This design was run with a modified .lib file in place of the original IHP SG13G2 PDK's. Gate delays, capacitances and power were changed (see the excerpt below), so these are not the results of the original IHP SG13G2. The PDK's .lef, .gds and wire RC files are unchanged.

<file path="config.mk">
export PLATFORM = ihp-sg13g2
export DESIGN_NAME = sseg_formatter
export DESIGN_NICKNAME = d
export VERILOG_FILES = /design/src/rtl/sseg_codes_pkg.sv /design/src/rtl/bcd_adj3.sv /design/src/rtl/sseg_formatter.sv
export SDC_FILE = /design/constraint.sdc
export NUM_CORES = 1
export LEC_CHECK = 0
export BUFFER_PORTS_ARGS = -buffer_cell sg13g2_buf_1
export CORE_MARGIN = 17
export CORE_UTILIZATION = 52
export DETAILED_ROUTE_END_ITERATION = 8
export LIB_FILES = /design/modified/sg13g2_stdcell_typ_1p20V_25C.lib
export PLACE_DENSITY = 0.76
export REMOVE_ABC_BUFFERS = 1
export SLEW_MARGIN = 15
export SYNTH_ARGS = -nofsm -noshare
export SYNTH_HDL_FRONTEND = slang
export SYNTH_SLANG_ARGS = --single-unit
</file>
<file path="constraint.sdc">
create_clock -name clk -period 1.3 [get_ports clk]
set_input_delay 0.195 -clock clk [delete_from_list [all_inputs] [get_ports clk]]
set_output_delay 0.195 -clock clk [all_outputs]
set_load 0.05 [all_outputs]
</file>
<file path="src/rtl/sseg_codes_pkg.sv">
// Shared codes, state encoding and range limits for the
// seven-segment result formatter.
package sseg_codes_pkg;

  localparam logic [4:0] CODE_BLANK = 5'd16;
  localparam logic [4:0] CODE_MINUS = 5'd17;
  localparam logic [4:0] CODE_E     = 5'd18;
  localparam logic [4:0] CODE_R     = 5'd19;

  localparam logic [31:0] POS_MAX = 32'd9999;
  localparam logic [31:0] NEG_MAX = 32'd999;

  typedef enum logic [1:0] {
    IDLE   = 2'd0,
    SHIFT  = 2'd1,
    FORMAT = 2'd2
  } state_e;

endpackage

</file>
<file path="src/rtl/bcd_adj3.sv">
// Double-dabble correction cell: add 3 to a BCD nibble
// that is 5 or more, ahead of the left shift.
module bcd_adj3 (
  input  logic [3:0] d,
  output logic [3:0] q
);

  always_comb begin
    q = d;
    if (d >= 4'd5) q = d + 4'd3;
  end

endmodule

</file>
<file path="src/rtl/sseg_formatter.sv">
// Signed result to four display codes: sequential double-dabble,
// leading-zero blanking, minus placement and "Err" overflow.
module sseg_formatter
  import sseg_codes_pkg::*;
#(
  parameter int WIDTH      = 16,
  parameter int BCD_DIGITS = 5
) (
  input  logic             clk,
  input  logic             rst,
  input  logic             start,
  input  logic [WIDTH-1:0] value,
  input  logic [3:0]       dp_sel,
  output logic             busy,
  output logic             done,
  output logic [4:0]       leftmost,
  output logic [4:0]       left_center,
  output logic [4:0]       right_center,
  output logic [4:0]       rightmost,
  output logic             leftmost_dp,
  output logic             left_center_dp,
  output logic             right_center_dp,
  output logic             rightmost_dp
);

  localparam int BW = 4 * BCD_DIGITS;
  localparam int CW = $clog2(WIDTH + 1);

  state_e           state_q, state_d;
  logic [CW-1:0]    cnt_q, cnt_d;
  logic [WIDTH-1:0] mag_q, mag_d;
  logic [BW-1:0]    bcd_q, bcd_d;
  logic             neg_q, neg_d;
  logic             err_q, err_d;
  logic [3:0]       dpsel_q, dpsel_d;
  logic [3:0][4:0]  code_q, code_d;
  logic [3:0]       dp_q, dp_d;
  logic             done_q, done_d;

  logic [BW-1:0]    bcd_adj;
  logic [WIDTH-1:0] mag_in;
  logic             err_in;
  logic [3:0][4:0]  fmt;

  for (genvar g = 0; g < BCD_DIGITS; g++) begin : g_adj
    bcd_adj3 u_adj (
      .d (bcd_q[4*g +: 4]),
      .q (bcd_adj[4*g +: 4])
    );
  end

  // -2^(W-1) wraps to itself, which reads correctly as unsigned
  assign mag_in = value[WIDTH-1] ? (~value) + WIDTH'(1) : value;
  assign err_in = value[WIDTH-1] ? (32'(mag_in) > NEG_MAX)
                                 : (32'(mag_in) > POS_MAX);

  logic [3:0] d3, d2, d1, d0;
  logic       s3, s2, s1;
  logic       ovf;

  assign d3  = bcd_q[15:12];
  assign d2  = bcd_q[11:8];
  assign d1  = bcd_q[7:4];
  assign d0  = bcd_q[3:0];
  assign s3  = (d3 != 4'd0);
  assign s2  = s3 | (d2 != 4'd0);
  assign s1  = s2 | (d1 != 4'd0);
  assign ovf = err_q | (|bcd_q[BW-1:16]);

  // sN: digit N or something left of it is nonzero
  always_comb begin
    fmt[3] = s3 ? {1'b0, d3} : CODE_BLANK;
    fmt[2] = s2 ? {1'b0, d2} : CODE_BLANK;
    fmt[1] = s1 ? {1'b0, d1} : CODE_BLANK;
    fmt[0] = {1'b0, d0};
    if (neg_q) begin
      unique case (1'b1)
        (s2 && !s3): fmt[3] = CODE_MINUS;
        (s1 && !s2): fmt[2] = CODE_MINUS;
        (!s1):       fmt[1] = CODE_MINUS;
        default: ;
      endcase
    end
    if (ovf) fmt = {CODE_E, CODE_R, CODE_R, CODE_BLANK};
  end

  always_comb begin
    state_d = state_q;
    cnt_d   = cnt_q;
    mag_d   = mag_q;
    bcd_d   = bcd_q;
    neg_d   = neg_q;
    err_d   = err_q;
    dpsel_d = dpsel_q;
    code_d  = code_q;
    dp_d    = dp_q;
    done_d  = 1'b0;
    unique case (state_q)
      IDLE: begin
        if (start) begin
          neg_d   = value[WIDTH-1];
          mag_d   = mag_in;
          err_d   = err_in;
          dpsel_d = dp_sel;
          bcd_d   = '0;
          cnt_d   = CW'(WIDTH);
          state_d = SHIFT;
        end
      end
      SHIFT: begin
        bcd_d = {bcd_adj[BW-2:0], mag_q[WIDTH-1]};
        mag_d = {mag_q[WIDTH-2:0], 1'b0};
        // a carry out of the top digit can only mean overflow
        err_d = err_q | bcd_adj[BW-1];
        cnt_d = cnt_q - CW'(1);
        if (cnt_q == CW'(1)) state_d = FORMAT;
      end
      FORMAT: begin
        code_d  = fmt;
        dp_d    = dpsel_q;
        done_d  = 1'b1;
        state_d = IDLE;
      end
      default: state_d = IDLE;
    endcase
  end

  always_ff @(posedge clk or posedge rst) begin
    if (rst) begin
      state_q <= IDLE;
      cnt_q   <= '0;
      mag_q   <= '0;
      bcd_q   <= '0;
      neg_q   <= 1'b0;
      err_q   <= 1'b0;
      dpsel_q <= '0;
      code_q  <= {4{CODE_BLANK}};
      dp_q    <= '0;
      done_q  <= 1'b0;
    end else begin
      state_q <= state_d;
      cnt_q   <= cnt_d;
      mag_q   <= mag_d;
      bcd_q   <= bcd_d;
      neg_q   <= neg_d;
      err_q   <= err_d;
      dpsel_q <= dpsel_d;
      code_q  <= code_d;
      dp_q    <= dp_d;
      done_q  <= done_d;
    end
  end

  assign busy            = (state_q != IDLE);
  assign done            = done_q;
  assign leftmost        = code_q[3];
  assign left_center     = code_q[2];
  assign right_center    = code_q[1];
  assign rightmost       = code_q[0];
  assign leftmost_dp     = dp_q[3];
  assign left_center_dp  = dp_q[2];
  assign right_center_dp = dp_q[1];
  assign rightmost_dp    = dp_q[0];

endmodule

</file>
<file path="ihp-sg13g2_excerpts/config.mk">
# Excerpt of ihp-sg13g2/config.mk
# A value set with ?= is a default, which the design's own settings replace.
export DONT_USE_CELLS += \
sg13g2_lgcp_1 \
sg13g2_sighold \
sg13g2_slgcp_1 \
sg13g2_dfrbp_2
export CORE_MARGIN ?= 17.5
export PLACE_DENSITY ?= 0.65
export MIN_ROUTING_LAYER    ?= Metal2
export MAX_ROUTING_LAYER    ?= Metal5
</file>
<file path="ihp-sg13g2_excerpts/tech.lef">
# Excerpt of ihp-sg13g2/lef/sg13g2_tech.lef
LAYER Metal1
  TYPE ROUTING ;
  DIRECTION HORIZONTAL ;
  PITCH 0.42 ;
  WIDTH 0.16 ;
END Metal1
LAYER Metal2
  TYPE ROUTING ;
  DIRECTION VERTICAL ;
  PITCH 0.48 ;
  WIDTH 0.20 ;
END Metal2
LAYER Metal3
  TYPE ROUTING ;
  DIRECTION HORIZONTAL ;
  PITCH 0.42 ;
  WIDTH 0.20 ;
END Metal3
LAYER Metal4
  TYPE ROUTING ;
  DIRECTION VERTICAL ;
  PITCH 0.48 ;
  WIDTH 0.20 ;
END Metal4
LAYER Metal5
  TYPE ROUTING ;
  DIRECTION HORIZONTAL ;
  PITCH 0.42 ;
  WIDTH 0.20 ;
END Metal5
# Excerpt of ihp-sg13g2/lef/sg13g2_stdcell.lef
SITE CoreSite
  CLASS CORE ;
  SIZE 0.48 BY 3.78 ;
END CoreSite
</file>
<file path="ihp-sg13g2_excerpts/setRC.tcl">
# Excerpt of ihp-sg13g2/setRC.tcl
# Resistance in kohm and capacitance in pF, per um of wire. Final timing uses extracted values instead.
set_layer_rc -layer Metal2 -resistance 2.53519E-03 -capacitance 1.69121E-04
set_layer_rc -layer Metal3 -resistance 1.54329E-03 -capacitance 1.82832E-04
set_layer_rc -layer Metal4 -resistance 6.31424E-04 -capacitance 1.66454E-04
set_layer_rc -layer Metal5 -resistance 6.84051E-04 -capacitance 8.57431E-05
set_wire_rc -signal -resistance 2.07259E-03 -capacitance 1.73072E-04
set_wire_rc -clock -resistance 2.48603E-03 -capacitance 1.44812E-04
</file>
<file path="ihp-sg13g2_excerpts/modified/cells.lib">
/* modified .lib: these are not the original PDK's values */
/* Excerpt of the modified library that the flow read. It holds, for a selection of cell families,
   the type with the most total area after synthesis. Some cells of the worst setup path after
   synthesis are included. Some of that path's arcs have their delay table, with only the index
   points near the path's slews and loads. Of an arc's conditions, only those that set its delay on
   the path are kept. Further tables are examples, with their first few index points only.
   Everything else is left out. */
/* /design/modified/sg13g2_stdcell_typ_1p20V_25C.lib (modified) */
library (sg13g2_stdcell_typ_1p20V_25C) {
  delay_model : table_lookup;
  capacitive_load_unit (1,pf);
  leakage_power_unit : "1pW";
  time_unit : "1ns";
  voltage_unit : "1V";
  nom_voltage : 1.2;
  power_lut_template (POWER_7x7ds1) {
    variable_1 : input_transition_time;
    variable_2 : total_output_net_capacitance;
  }
  lu_table_template (TIMING_DELAY_7x7ds1) {
    variable_1 : input_net_transition;
    variable_2 : total_output_net_capacitance;
  }
  power_lut_template (passive_POWER_7x1ds1) {
    variable_1 : input_transition_time;
  }
  cell (sg13g2_a21oi_2) {
    area : 14.5152;
    pin (Y) {
      direction : "output";
      function : "!((A1*A2)+B1)";
      timing () {
        related_pin : "A1";
        timing_sense : negative_unate;
        timing_type : combinational;
        cell_fall (TIMING_DELAY_7x7ds1) {
          index_1 ("0.0186, 0.0966");
          index_2 ("0.001, 0.0468");
          values ( \
            "0.0324851, 0.120266", \
            "0.0573515, 0.158094" \
          );
        }
      }
    }
    pin (A1) {
      direction : "input";
      capacitance : 0.00552239;
      rise_capacitance : 0.0054702;
      fall_capacitance : 0.00557456;
    }
    pin (A2) {
      direction : "input";
      capacitance : 0.00577627;
      rise_capacitance : 0.00586279;
      fall_capacitance : 0.00568974;
    }
    pin (B1) {
      direction : "input";
      capacitance : 0.0053581;
      rise_capacitance : 0.00549257;
      fall_capacitance : 0.00522363;
    }
  }
  cell (sg13g2_a22oi_1) {
    area : 10.8486;
    cell_leakage_power : 131.922;
    pin (Y) {
      direction : "output";
      function : "!((A1*A2)+(B1*B2))";
      internal_power () {
        related_pin : "B2";
        rise_power (POWER_7x7ds1) {
          index_1 ("0.0186, 0.0966, 0.174");
          index_2 ("0.001, 0.0234");
          values ( \
            "0.00301416, 0.00329878", \
            "0.00270571, 0.0030354", \
            "0.00276675, 0.00301279" \
          );
        }
      }
    }
    pin (A1) {
      direction : "input";
      capacitance : 0.00294843;
      rise_capacitance : 0.00292654;
      fall_capacitance : 0.00297032;
    }
    pin (A2) {
      direction : "input";
      capacitance : 0.00294091;
      rise_capacitance : 0.00298971;
      fall_capacitance : 0.00289211;
    }
    pin (B1) {
      direction : "input";
      capacitance : 0.00288598;
      rise_capacitance : 0.0030163;
      fall_capacitance : 0.00275567;
    }
    pin (B2) {
      direction : "input";
      capacitance : 0.00286462;
      rise_capacitance : 0.00292485;
      fall_capacitance : 0.0028044;
    }
  }
  cell (sg13g2_and2_1) {
    area : 9.072;
    cell_leakage_power : 110.088;
    pin (X) {
      direction : "output";
      function : "(A*B)";
    }
    pin (A) {
      direction : "input";
      capacitance : 0.00325448;
      rise_capacitance : 0.00325679;
      fall_capacitance : 0.00325215;
    }
    pin (B) {
      direction : "input";
      capacitance : 0.00324623;
      rise_capacitance : 0.00331456;
      fall_capacitance : 0.00317791;
    }
  }
  cell (sg13g2_and3_1) {
    area : 12.7008;
    pin (X) {
      direction : "output";
      function : "(A*B*C)";
      timing () {
        related_pin : "B";
        timing_sense : positive_unate;
        timing_type : combinational;
        cell_rise (TIMING_DELAY_7x7ds1) {
          index_1 ("0.0186, 0.0966, 0.174");
          index_2 ("0.001, 0.0234");
          values ( \
            "0.0951406, 0.167589", \
            "0.12459, 0.19773", \
            "0.146454, 0.221193" \
          );
        }
      }
    }
    pin (A) {
      direction : "input";
      capacitance : 0.00324572;
      rise_capacitance : 0.00323661;
      fall_capacitance : 0.00325482;
    }
    pin (B) {
      direction : "input";
      capacitance : 0.00321844;
      rise_capacitance : 0.00327236;
      fall_capacitance : 0.00316453;
    }
    pin (C) {
      direction : "input";
      capacitance : 0.00322877;
      rise_capacitance : 0.00329806;
      fall_capacitance : 0.00315949;
    }
  }
  cell (sg13g2_buf_1) {
    area : 7.2576;
    cell_leakage_power : 144.515;
    pin (X) {
      direction : "output";
      function : "A";
      timing () {
        related_pin : "A";
        timing_sense : positive_unate;
        timing_type : combinational;
        cell_rise (TIMING_DELAY_7x7ds1) {
          index_1 ("0.0186, 0.0966, 0.174");
          index_2 ("0.001, 0.0234, 0.039");
          values ( \
            "0.0332996, 0.0772611, 0.106457", \
            "0.0555928, 0.0999828, 0.129226", \
            "0.069538, 0.114422, 0.14361" \
          );
        }
      }
    }
    pin (A) {
      direction : "input";
      capacitance : 0.00242183;
      rise_capacitance : 0.00245322;
      fall_capacitance : 0.00239043;
    }
  }
  cell (sg13g2_dfrbpq_1) {
    area : 48.9888;
    cell_leakage_power : 510.516;
    pin (Q) {
      direction : "output";
      function : "IQ";
      timing () {
        related_pin : "CLK";
        timing_sense : non_unate;
        timing_type : rising_edge;
        cell_rise (TIMING_DELAY_7x7ds1) {
          index_1 ("0.0186, 0.0966, 0.174");
          index_2 ("0.001, 0.0234");
          values ( \
            "0.161001, 0.228203", \
            "0.199699, 0.267493", \
            "0.226139, 0.293807" \
          );
        }
      }
    }
    pin (CLK) {
      direction : "input";
      capacitance : 0.00290816;
      rise_capacitance : 0.00311782;
      fall_capacitance : 0.00266357;
      internal_power () {
        rise_power (passive_POWER_7x1ds1) {
          index_1 ("0.0186, 0.0966, 0.174");
          values ( \
            "0.0130352, 0.0125794, 0.0126105" \
          );
        }
      }
    }
    pin (D) {
      direction : "input";
      capacitance : 0.0014906;
      rise_capacitance : 0.00148001;
      fall_capacitance : 0.00150121;
    }
    pin (RESET_B) {
      direction : "input";
      capacitance : 0.00534099;
      rise_capacitance : 0.00535142;
      fall_capacitance : 0.0053323;
    }
    ff (IQ,IQN) {
      clear : "RESET_B'";
      clocked_on : "CLK";
      next_state : "D";
    }
  }
  cell (sg13g2_inv_1) {
    area : 5.4432;
    cell_leakage_power : 57.9629;
    pin (Y) {
      direction : "output";
      function : "!(A)";
      timing () {
        related_pin : "A";
        timing_sense : negative_unate;
        timing_type : combinational;
        cell_rise (TIMING_DELAY_7x7ds1) {
          index_1 ("0.0186, 0.0966, 0.174");
          index_2 ("0.001, 0.0234");
          values ( \
            "0.0123388, 0.0509381", \
            "0.0239, 0.0764274", \
            "0.0296756, 0.096618" \
          );
        }
      }
    }
    pin (A) {
      direction : "input";
      capacitance : 0.00312552;
      rise_capacitance : 0.00318193;
      fall_capacitance : 0.00306912;
    }
  }
  cell (sg13g2_mux2_1) {
    area : 18.144;
    cell_leakage_power : 263.583;
    pin (X) {
      direction : "output";
      function : "(!S*A0)+(S*A1)";
      timing () {
        related_pin : "A0";
        timing_sense : positive_unate;
        timing_type : combinational;
        cell_rise (TIMING_DELAY_7x7ds1) {
          index_1 ("0.0186, 0.0966");
          index_2 ("0.001, 0.0234, 0.039");
          values ( \
            "0.0513233, 0.0972002, 0.126037", \
            "0.0743939, 0.120487, 0.149386" \
          );
        }
      }
    }
    pin (A0) {
      direction : "input";
      capacitance : 0.00297519;
      rise_capacitance : 0.00302062;
      fall_capacitance : 0.00292975;
    }
    pin (A1) {
      direction : "input";
      capacitance : 0.00308653;
      rise_capacitance : 0.00313178;
      fall_capacitance : 0.00304128;
    }
    pin (S) {
      direction : "input";
      capacitance : 0.00540383;
      rise_capacitance : 0.00545335;
      fall_capacitance : 0.00535431;
    }
  }
  cell (sg13g2_nand2_1) {
    area : 7.2576;
    cell_leakage_power : 57.6844;
    pin (Y) {
      direction : "output";
      function : "!(A*B)";
    }
    pin (A) {
      direction : "input";
      capacitance : 0.00300137;
      rise_capacitance : 0.00304475;
      fall_capacitance : 0.00295799;
    }
    pin (B) {
      direction : "input";
      capacitance : 0.00309724;
      rise_capacitance : 0.00321987;
      fall_capacitance : 0.00297461;
    }
  }
  cell (sg13g2_nand3_1) {
    area : 9.072;
    pin (Y) {
      direction : "output";
      function : "!(A*B*C)";
      timing () {
        related_pin : "B";
        timing_sense : negative_unate;
        timing_type : combinational;
        cell_fall (TIMING_DELAY_7x7ds1) {
          index_1 ("0.0966, 0.174");
          index_2 ("0.001, 0.0234");
          values ( \
            "0.0808869, 0.227526", \
            "0.0983656, 0.259703" \
          );
        }
      }
    }
    pin (A) {
      direction : "input";
      capacitance : 0.00299496;
      rise_capacitance : 0.00303237;
      fall_capacitance : 0.00295755;
    }
    pin (B) {
      direction : "input";
      capacitance : 0.00312987;
      rise_capacitance : 0.00323951;
      fall_capacitance : 0.00302023;
    }
    pin (C) {
      direction : "input";
      capacitance : 0.00309834;
      rise_capacitance : 0.00322426;
      fall_capacitance : 0.00297241;
    }
  }
  cell (sg13g2_nor2_1) {
    area : 7.2576;
    cell_leakage_power : 72.9727;
    pin (Y) {
      direction : "output";
      function : "!(A+B)";
    }
    pin (A) {
      direction : "input";
      capacitance : 0.003588;
      rise_capacitance : 0.00355437;
      fall_capacitance : 0.00362163;
    }
    pin (B) {
      direction : "input";
      capacitance : 0.00344449;
      rise_capacitance : 0.00353147;
      fall_capacitance : 0.0033575;
    }
  }
  cell (sg13g2_nor3_2) {
    area : 16.3296;
    pin (Y) {
      direction : "output";
      function : "!(A+B+C)";
      timing () {
        related_pin : "A";
        timing_sense : negative_unate;
        timing_type : combinational;
        cell_rise (TIMING_DELAY_7x7ds1) {
          index_1 ("0.0186, 0.0966");
          index_2 ("0.001, 0.0468");
          values ( \
            "0.0621402, 0.244317", \
            "0.0844525, 0.268665" \
          );
        }
      }
    }
    pin (A) {
      direction : "input";
      capacitance : 0.00679643;
      rise_capacitance : 0.00671881;
      fall_capacitance : 0.00687405;
    }
    pin (B) {
      direction : "input";
      capacitance : 0.00678712;
      rise_capacitance : 0.00678518;
      fall_capacitance : 0.00678906;
    }
    pin (C) {
      direction : "input";
      capacitance : 0.00657478;
      rise_capacitance : 0.00677692;
      fall_capacitance : 0.00637264;
    }
  }
  cell (sg13g2_o21ai_1) {
    area : 9.072;
    cell_leakage_power : 120.308;
    pin (Y) {
      direction : "output";
      function : "!((A1+A2)*B1)";
      timing () {
        related_pin : "A1";
        timing_sense : negative_unate;
        timing_type : combinational;
        cell_rise (TIMING_DELAY_7x7ds1) {
          index_1 ("0.0966, 0.174");
          index_2 ("0.001, 0.0234");
          values ( \
            "0.0600694, 0.1613", \
            "0.0717469, 0.178772" \
          );
        }
      }
      internal_power () {
        related_pin : "B1";
        rise_power (POWER_7x7ds1) {
          index_1 ("0.0186, 0.0966");
          index_2 ("0.001, 0.0234, 0.039");
          values ( \
            "0.00234755, 0.00305944, 0.00304888", \
            "0.00213496, 0.00273227, 0.00278629" \
          );
        }
      }
    }
    pin (A1) {
      direction : "input";
      capacitance : 0.0030344;
      rise_capacitance : 0.00311776;
      fall_capacitance : 0.00295103;
    }
    pin (A2) {
      direction : "input";
      capacitance : 0.00300654;
      rise_capacitance : 0.00317479;
      fall_capacitance : 0.00283829;
    }
    pin (B1) {
      direction : "input";
      capacitance : 0.00288867;
      rise_capacitance : 0.00296966;
      fall_capacitance : 0.00280768;
    }
  }
  cell (sg13g2_or2_1) {
    area : 9.072;
    cell_leakage_power : 93.0649;
    pin (X) {
      direction : "output";
      function : "(A+B)";
      timing () {
        related_pin : "A";
        timing_sense : positive_unate;
        timing_type : combinational;
        cell_rise (TIMING_DELAY_7x7ds1) {
          index_1 ("0.0186, 0.0966");
          index_2 ("0.001, 0.0234");
          values ( \
            "0.0428387, 0.0929792", \
            "0.0710831, 0.121621" \
          );
        }
      }
    }
    pin (A) {
      direction : "input";
      capacitance : 0.00229594;
      rise_capacitance : 0.00228715;
      fall_capacitance : 0.00230472;
    }
    pin (B) {
      direction : "input";
      capacitance : 0.00213632;
      rise_capacitance : 0.00218453;
      fall_capacitance : 0.0020881;
    }
  }
  cell (sg13g2_xnor2_1) {
    area : 14.5152;
    cell_leakage_power : 245.406;
    pin (Y) {
      direction : "output";
      function : "!(A^B)";
    }
    pin (A) {
      direction : "input";
      capacitance : 0.0069148;
      rise_capacitance : 0.00695563;
      fall_capacitance : 0.00687398;
    }
    pin (B) {
      direction : "input";
      capacitance : 0.00625862;
      rise_capacitance : 0.00628482;
      fall_capacitance : 0.00623242;
    }
  }
  cell (sg13g2_xor2_1) {
    area : 14.5152;
    pin (X) {
      direction : "output";
      function : "(A^B)";
      timing () {
        related_pin : "B";
        timing_sense : positive_unate;
        timing_type : combinational;
        when : "!A";
        cell_rise (TIMING_DELAY_7x7ds1) {
          index_1 ("0.0186, 0.0966");
          index_2 ("0.001, 0.0234");
          values ( \
            "0.0561441, 0.15251", \
            "0.079632, 0.177627" \
          );
        }
      }
    }
    pin (A) {
      direction : "input";
      capacitance : 0.00706668;
      rise_capacitance : 0.00715079;
      fall_capacitance : 0.00698256;
    }
    pin (B) {
      direction : "input";
      capacitance : 0.0063168;
      rise_capacitance : 0.00641663;
      fall_capacitance : 0.00621697;
    }
  }
}
</file>
# results with the modified .lib
* Yosys cells after proc, flatten, opt, wreduce, memory -nomap -nowiden
Cells that the tools add are included.
** Operators by class
- $add $sub $neg :: 7
- Reductions and logical operators :: 14
- Equal/unequal tests :: 5
- Magnitude comparators :: 7
- Multiplexer cells :: 27
- Bitwise gates (word level) :: 5
** Operator list (number)
- two-way mux 20 bit :: 2
- case mux 20 bit (2 select lines) :: 1
- two-way mux 5 bit :: 7
- two-way mux 16 bit :: 2
- case mux 16 bit (2 select lines) :: 1
- adder 4 x 2 -> 4 bit, second input constant :: 5
- greater-or-equal comparator 4 x 3 -> 1 bit, second input constant :: 5
- two-way mux 4 bit :: 5
- adder 16 x 1 -> 16 bit, second input constant :: 1
- > comparator 16 x 10 -> 1 bit, second input constant :: 1
- > comparator 16 x 14 -> 1 bit, second input constant :: 1
- NOT 16 bit :: 1
- two-way mux 15 bit :: 1
- nonzero test 4 bit :: 3
- case mux 5 bit (2 select lines) :: 1
- AND reduction 2 bit :: 3
- == test 5 x 1 -> 1 bit, second input constant :: 1
- subtractor 5 x 1 -> 5 bit, second input constant :: 1
- two-way mux 2 bit :: 2
- inequality test 2 bit, second input constant :: 2
- bitwise OR 1 bit :: 4
- case mux 2 bit (2 select lines) :: 1
- nonzero test 2 bit :: 2
- OR reduction 4 bit :: 1
- 7 further kinds :: 11
** Storage, ports and cells
- Register bits after elaboration :: 74
- Input bits :: 23
- Output and inout port bits :: 26
- Word-level logic and storage cells :: 78

* Logic depth before layout (Yosys ltp)
- Depth in word-level cells :: 7
- Gate-level depth with buffers :: 8
- Gate-level depth less buffers :: 6

* Hierarchy
Synthesis repeated with hierarchy kept, for this count alone.
** Second synthesis, totals
- Cells, all modules :: 408
- Area, all modules :: 6927.1 um^2
** By module, submodules not included
- sseg_formatter :: area an instance 6219.6 um^2, seq. area each 3625.2 um^2, cells each 343, times used 1
- bcd_adj3 :: area an instance 141.5 um^2, seq. area each 0.0 um^2, cells each 13, times used 5

* Worst setup path before layout
Ideal clock, no wire load.
- Path type :: input -> register
- Start point :: input value[0]
- End point :: register err_q
- Stages :: 6
- Arrival time :: 0.851 ns
- Required time :: 1.176 ns
- Setup time :: 0.124 ns
- Setup slack :: 0.325 ns
- Buffers on the path :: 0
- Path through :: nor3_2 > nand3_1 > o21ai_1 > xor2_1 > and3_1 > a21oi_2
** On the way
- Word-level cells in the longest chain between the ends :: 7
- Elaborated cells between the ends (all ways) :: 8
- Those cells by class :: 1 x add/sub; 2 x order compare; 4 x mux; 1 x bitwise
** Ends and longest elaborated chain
- from (decl) :: line sseg_formatter.sv:12 : input logic [WIDTH-1:0] value,
- NOT 16 bit :: line sseg_formatter.sv:53 : assign mag_in = value[WIDTH-1] ? (~value) + WIDTH'(1) : value;
- adder 16 x 1 -> 16 bit :: line sseg_formatter.sv:53
- two-way mux 16 bit * :: line sseg_formatter.sv:53
- > comparator 16 x 14 -> 1 bit or > comparator 16 x 10 -> 1 bit (tied branches) :: line sseg_formatter.sv:55, sseg_formatter.sv:54
- two-way mux 1 bit * :: line sseg_formatter.sv:54 : assign err_in = value[WIDTH-1] ? (32'(mag_in) > NEG_MAX)
- two-way mux 1 bit * :: line sseg_formatter.sv:100 : if (start) begin
- case mux 1 bit (2 select lines) * :: line sseg_formatter.sv:98 : unique case (state_q)
- to (signal assigned) :: line sseg_formatter.sv:146 : err_q <= err_d;
- to (decl) :: line sseg_formatter.sv:34 : logic err_q, err_d;
Mark *: on every way between the ends. The rest lies on a longest branch, timed or not. The select of a mux whose other input is x is not followed.
A chain may end at the register's enable or synchronous reset.

* Worst setup path after layout
- Start point :: register state_q[0]
- End point :: register code_q (netlist bit right_center[3])
** On the way
- Word-level cells in the longest chain between the ends :: 1
** Ends and longest elaborated chain
- from (decl) :: line sseg_formatter.sv:29 : state_e state_q, state_d;
- from (signal assigned) :: line sseg_formatter.sv:141 : state_q <= state_d;
- == test 2 bit :: line sseg_formatter.sv:98
- to (signal assigned) :: line sseg_formatter.sv:137 : code_q <= {4{CODE_BLANK}};
- to (signal assigned) :: line sseg_formatter.sv:148 : code_q <= code_d;
- to (decl) :: line sseg_formatter.sv:36 : logic [3:0][4:0] code_q, code_d;
No other way between the ends.

* The excerpt's cells in the synthesized netlist
** Instances and area
- dfrbpq_1 :: number 74, area 3625.2 um^2
- o21ai_1 :: number 54, area 489.9 um^2
- a22oi_1 :: number 45, area 488.2 um^2
- nand2_1 :: number 45, area 326.6 um^2
- inv_1 :: number 40, area 217.7 um^2
- xnor2_1 :: number 15, area 217.7 um^2
- mux2_1 :: number 10, area 181.4 um^2
- nor2_1 :: number 24, area 174.2 um^2
- buf_1 :: number 18, area 130.6 um^2
- nand3_1 :: number 12, area 108.9 um^2
- xor2_1 :: number 6, area 87.1 um^2
- or2_1 :: number 5, area 45.4 um^2
- and2_1 :: number 4, area 36.3 um^2
- nor3_2 :: number 2, area 32.7 um^2
- a21oi_2 :: number 1, area 14.5 um^2
- and3_1 :: number 1, area 12.7 um^2
- types not in the excerpt (11) :: number 53, area 537.1 um^2
- total :: number 409, area 6726.1 um^2

* Slew, load and delay along the worst setup path after synthesis
Ideal clock, no wire load.
** Start of the path
- Path type :: input -> register
- Input arrival :: 0.1950 ns
** Arcs
- nor3_2 :: arc A -> Y, edges fall -> rise, input transition 0.0000 ns, fanout 5, output load 0.0162 pF, cell delay 0.1169 ns, output arrival 0.3119 ns
- nand3_1 :: arc B -> Y, edges rise -> fall, input transition 0.1200 ns, fanout 5, output load 0.0154 pF, cell delay 0.1829 ns, output arrival 0.4949 ns
- o21ai_1 :: arc A1 -> Y, edges fall -> rise, input transition 0.1574 ns, fanout 1, output load 0.0064 pF, cell delay 0.0948 ns, output arrival 0.5897 ns
- xor2_1 :: arc B -> X, edges rise -> rise, input transition 0.0697 ns, fanout 2, output load 0.0064 pF, cell delay 0.0952 ns, output arrival 0.6849 ns
- and3_1 :: arc B -> X, edges rise -> rise, input transition 0.0608 ns, fanout 1, output load 0.0055 pF, cell delay 0.1256 ns, output arrival 0.8106 ns
- a21oi_2 :: arc A1 -> Y, edges rise -> fall, input transition 0.0403 ns, fanout 1, output load 0.0015 pF, cell delay 0.0404 ns, output arrival 0.8510 ns
** End of the path
- Arrival time :: 0.8510 ns
- Required time :: 1.1763 ns
- Setup slack :: 0.3253 ns

# results with the modified .lib
==> results.yml <==
outcome:
  status: "finished, violations left"
  failed_checks: "fanout limit"
sta:
  finalSetupViolations: 0
  slew_headroom: 0.8901
  drv_fanout: 1
  finalCritPeriodShare: 0.8199
  fin_tns_setup_ps: 0
  setup_ws_ps: 234.2
  fin_crit_ps: 1066
  drv_slew: 0
  rsz0062_at_grt: "false"
  hold_viol: 0
  clock.fmax_mhz: 938.2
  tightest_slew_ps: 275.5
  clock_skew_ps: 3.425
drt:
  dr.pass1.iters: 4
  drt-initial-drc-count: 255
  routed-wl-metal3_mm: 4.962
  drt-metal2-wl_mm: 6.562
  ant_nets: 0
  vias: 3180
  route.detailed.drc: 0
  wl_per_cell_um: 23.98
  drt_wl_total_mm: 11.96
  routed_via_density: 6.373
  wl_metal4_um: 440
setup_path:
  cp_common_cell: "buf_1"
  worst_setup_path_end_kind: "register"
  cp-start-kind: "register"
  cp_data_required_time_ps: 1400
  worst-path-stages: 6
  cp_max_fo: 8
  crit_type: "register to register"
  critical_path_arrival_ps: 1160
  critPathSlowestCell: "dfrbpq_1"
  path_buf_inv: 3
  slowest_delay_ps: 230
  crit_chain: "nand2b_1 -> nor4_1 -> buf_1 -> buf_1 -> a22oi_1 -> inv_1"
  crit_family: "simple AND/OR/NAND/NOR gates"
  worst-r2r-cell-count: 6
clock_network:
  postCtsSetupBuffers: 0
  clk_latency_ps: 220
  cts.sinks: 74
  cts_htree_levels: 4
  cts_buffer_depth: 2
  clockRootBuffer: "buf_4"
  cts_inserted_buffers: 17
  cts-hold-fix-buffers: 0
  cts_resized: 0
  cts_tree: "built"
  clkSlewWorstSetupHoldPaths_ps: 20
floorplanning:
  dieArea_um2: 21830
  die_w_um: 147.7
  rows: 29
  start_util: 0.5418
  pin_count: 49
  coreArea_um2: 12420
  nWellTaps: 0
  die_h_um: 147.7
synth:
  yosysMostFrequentCell: "dfrbpq_1"
  synth_ff_type: "dfrbpq_1"
  yosys-top-cells-count: "dfrbpq_1 (74), o21ai_1 (54), a22oi_1 (45), nand2_1 (45), inv_1 (40)"
  seq_area_frac_synth: 0.5390
  yosys.cell_types.count: 27
  netlist_area_um2: 6728
  netlist_instances: 409
  yosysWarnings: 1
  synth_seq_cells: 74
  synth_top_area_share: 0.5390
  syn_area_per_cell_um2: 16.45
  yosys.area.top_type: "dfrbpq_1"
  synth.area.top_cells: "dfrbpq_1 (54%), o21ai_1 (7.3%), a22oi_1 (7.3%)"
placement:
  hpwl_mm: 9.320
  place_ws_ps: 138.9
  io_buffer_count: 48
  gp_congestion: 0.5228
global_route:
  antenna_found_initial: 0
  grt_max_degree: 17
  gr-usage-all-layers: 0.07961
  grt-ovfl-total: 0
  grt_pass1_wl_mm: 20.02
  grt_pass1_vias: 3182
min_path:
  hp-class: "input pin to register"
  min_delay_path_depth: 2
pwr:
  irDropWorstVdd_v: 0.01705
  power.density_nw_per_um2: 1199
  p_leak_nw: 309.2
finish:
  layout-drive-gt1-share: 0.04810
  diodes: 0
  syn_to_final_growth_pct: 13.51
  final_nets: 518
  fillers: 645
run:
  maxCapViolCount: 0
-- worst paths after layout --
kind                              start         endpoint  slack (ps)
setup / recovery             state_q[0]  right_center[3]         230
hold / removal                dp_sel[1]       dpsel_q[1]         120
setup reg to reg             state_q[0]  right_center[3]         230
hold reg to reg            rightmost[4]     rightmost[4]         260
max in group asynchronous           rst         cnt_q[4]         720
min in group asynchronous           rst   left_center[4]         230
-- per-layer routing --
metal,GRT usage,vias to the layer above,share of wire
Metal5,0,-,0
Metal4,0,0,0.037
Metal3,0.1149,92,0.41
Metal2,0.2154,1434,0.55
Metal1,-,1654,-
-- sequential cells by signal (all words and copies together), names as in the netlist --
signal        flops
right_center      5
dpsel_q           4
left_center       5
mag_q            16
bcd_q            20
rightmost         5
done              1
err_q             1
leftmost          5
neg_q             1
dp_q              4
state_q           2
cnt_q             5
-- cell type report --
class,count,area [um2],share of cell area
sequential,74,3625,0.4747
multi-input combinational,276,2740,0.3588
timing repair buffer,86,629.6,0.08244
clock buffer,17,391.9,0.05132
inverter,40,217.7,0.02851
clock inverter,6,32.66,0.004277
-- metrics by stage --
step                hold WS, ps  cell area, um2  instances  utilization  total power, mW
global placement          253.2            7212        476       0.5808            7.226
floorplan                 249.3            6583        390            -            6.694
CTS                       104.2            7637        499       0.6150            9.189
finish                    120.0            7637        499       0.6150            9.160
global route              96.89            7637        499       0.6150            9.599
detailed placement        255.5            7212        476       0.5808            7.345
-- power breakdown --
group          internal [mW]  total (mW)  switching [mW]
combinational          0.901        2.08            1.17
sequential              4.85        5.27           0.418
clock                   1.20        1.82           0.618
total                   6.95        9.16            2.21
-- cells by family after synthesis --
group | after synthesis | synth area share
AND/OR/NAND/NOR | 135 | 0.1726
buffers and inverters | 59 | 0.05395
flip-flops | 74 | 0.5390
XOR/XNOR | 21 | 0.04532
multiplexers | 10 | 0.02698
AO/OA/AOI/OAI | 110 | 0.1621
-- placed cells by master, fill, tap and decap left out --
| master | n |
|---|---|
| a21o_1 | 2 |
| a21oi_1 | 8 |
| a21oi_2 | 1 |
| a22oi_1 | 45 |
| and2_1 | 4 |
| and3_1 | 1 |
| buf_1 | 83 |
| buf_2 | 3 |
| buf_4 | 1 |
| buf_8 | 16 |
| dfrbpq_1 | 74 |
| inv_1 | 46 |
| mux2_1 | 10 |
| nand2_1 | 45 |
| nand2b_1 | 6 |
| nand3_1 | 12 |
| nand4_1 | 8 |
| nor2_1 | 24 |
| nor2_2 | 1 |
| nor2b_1 | 8 |
| nor3_1 | 11 |
| nor3_2 | 2 |
| nor4_1 | 3 |
| o21ai_1 | 54 |
| or2_1 | 5 |
| or3_1 | 3 |
| or4_1 | 2 |
| xnor2_1 | 15 |
| xor2_1 | 6 |
No activity file was read; power rests on OpenSTA's default activity.
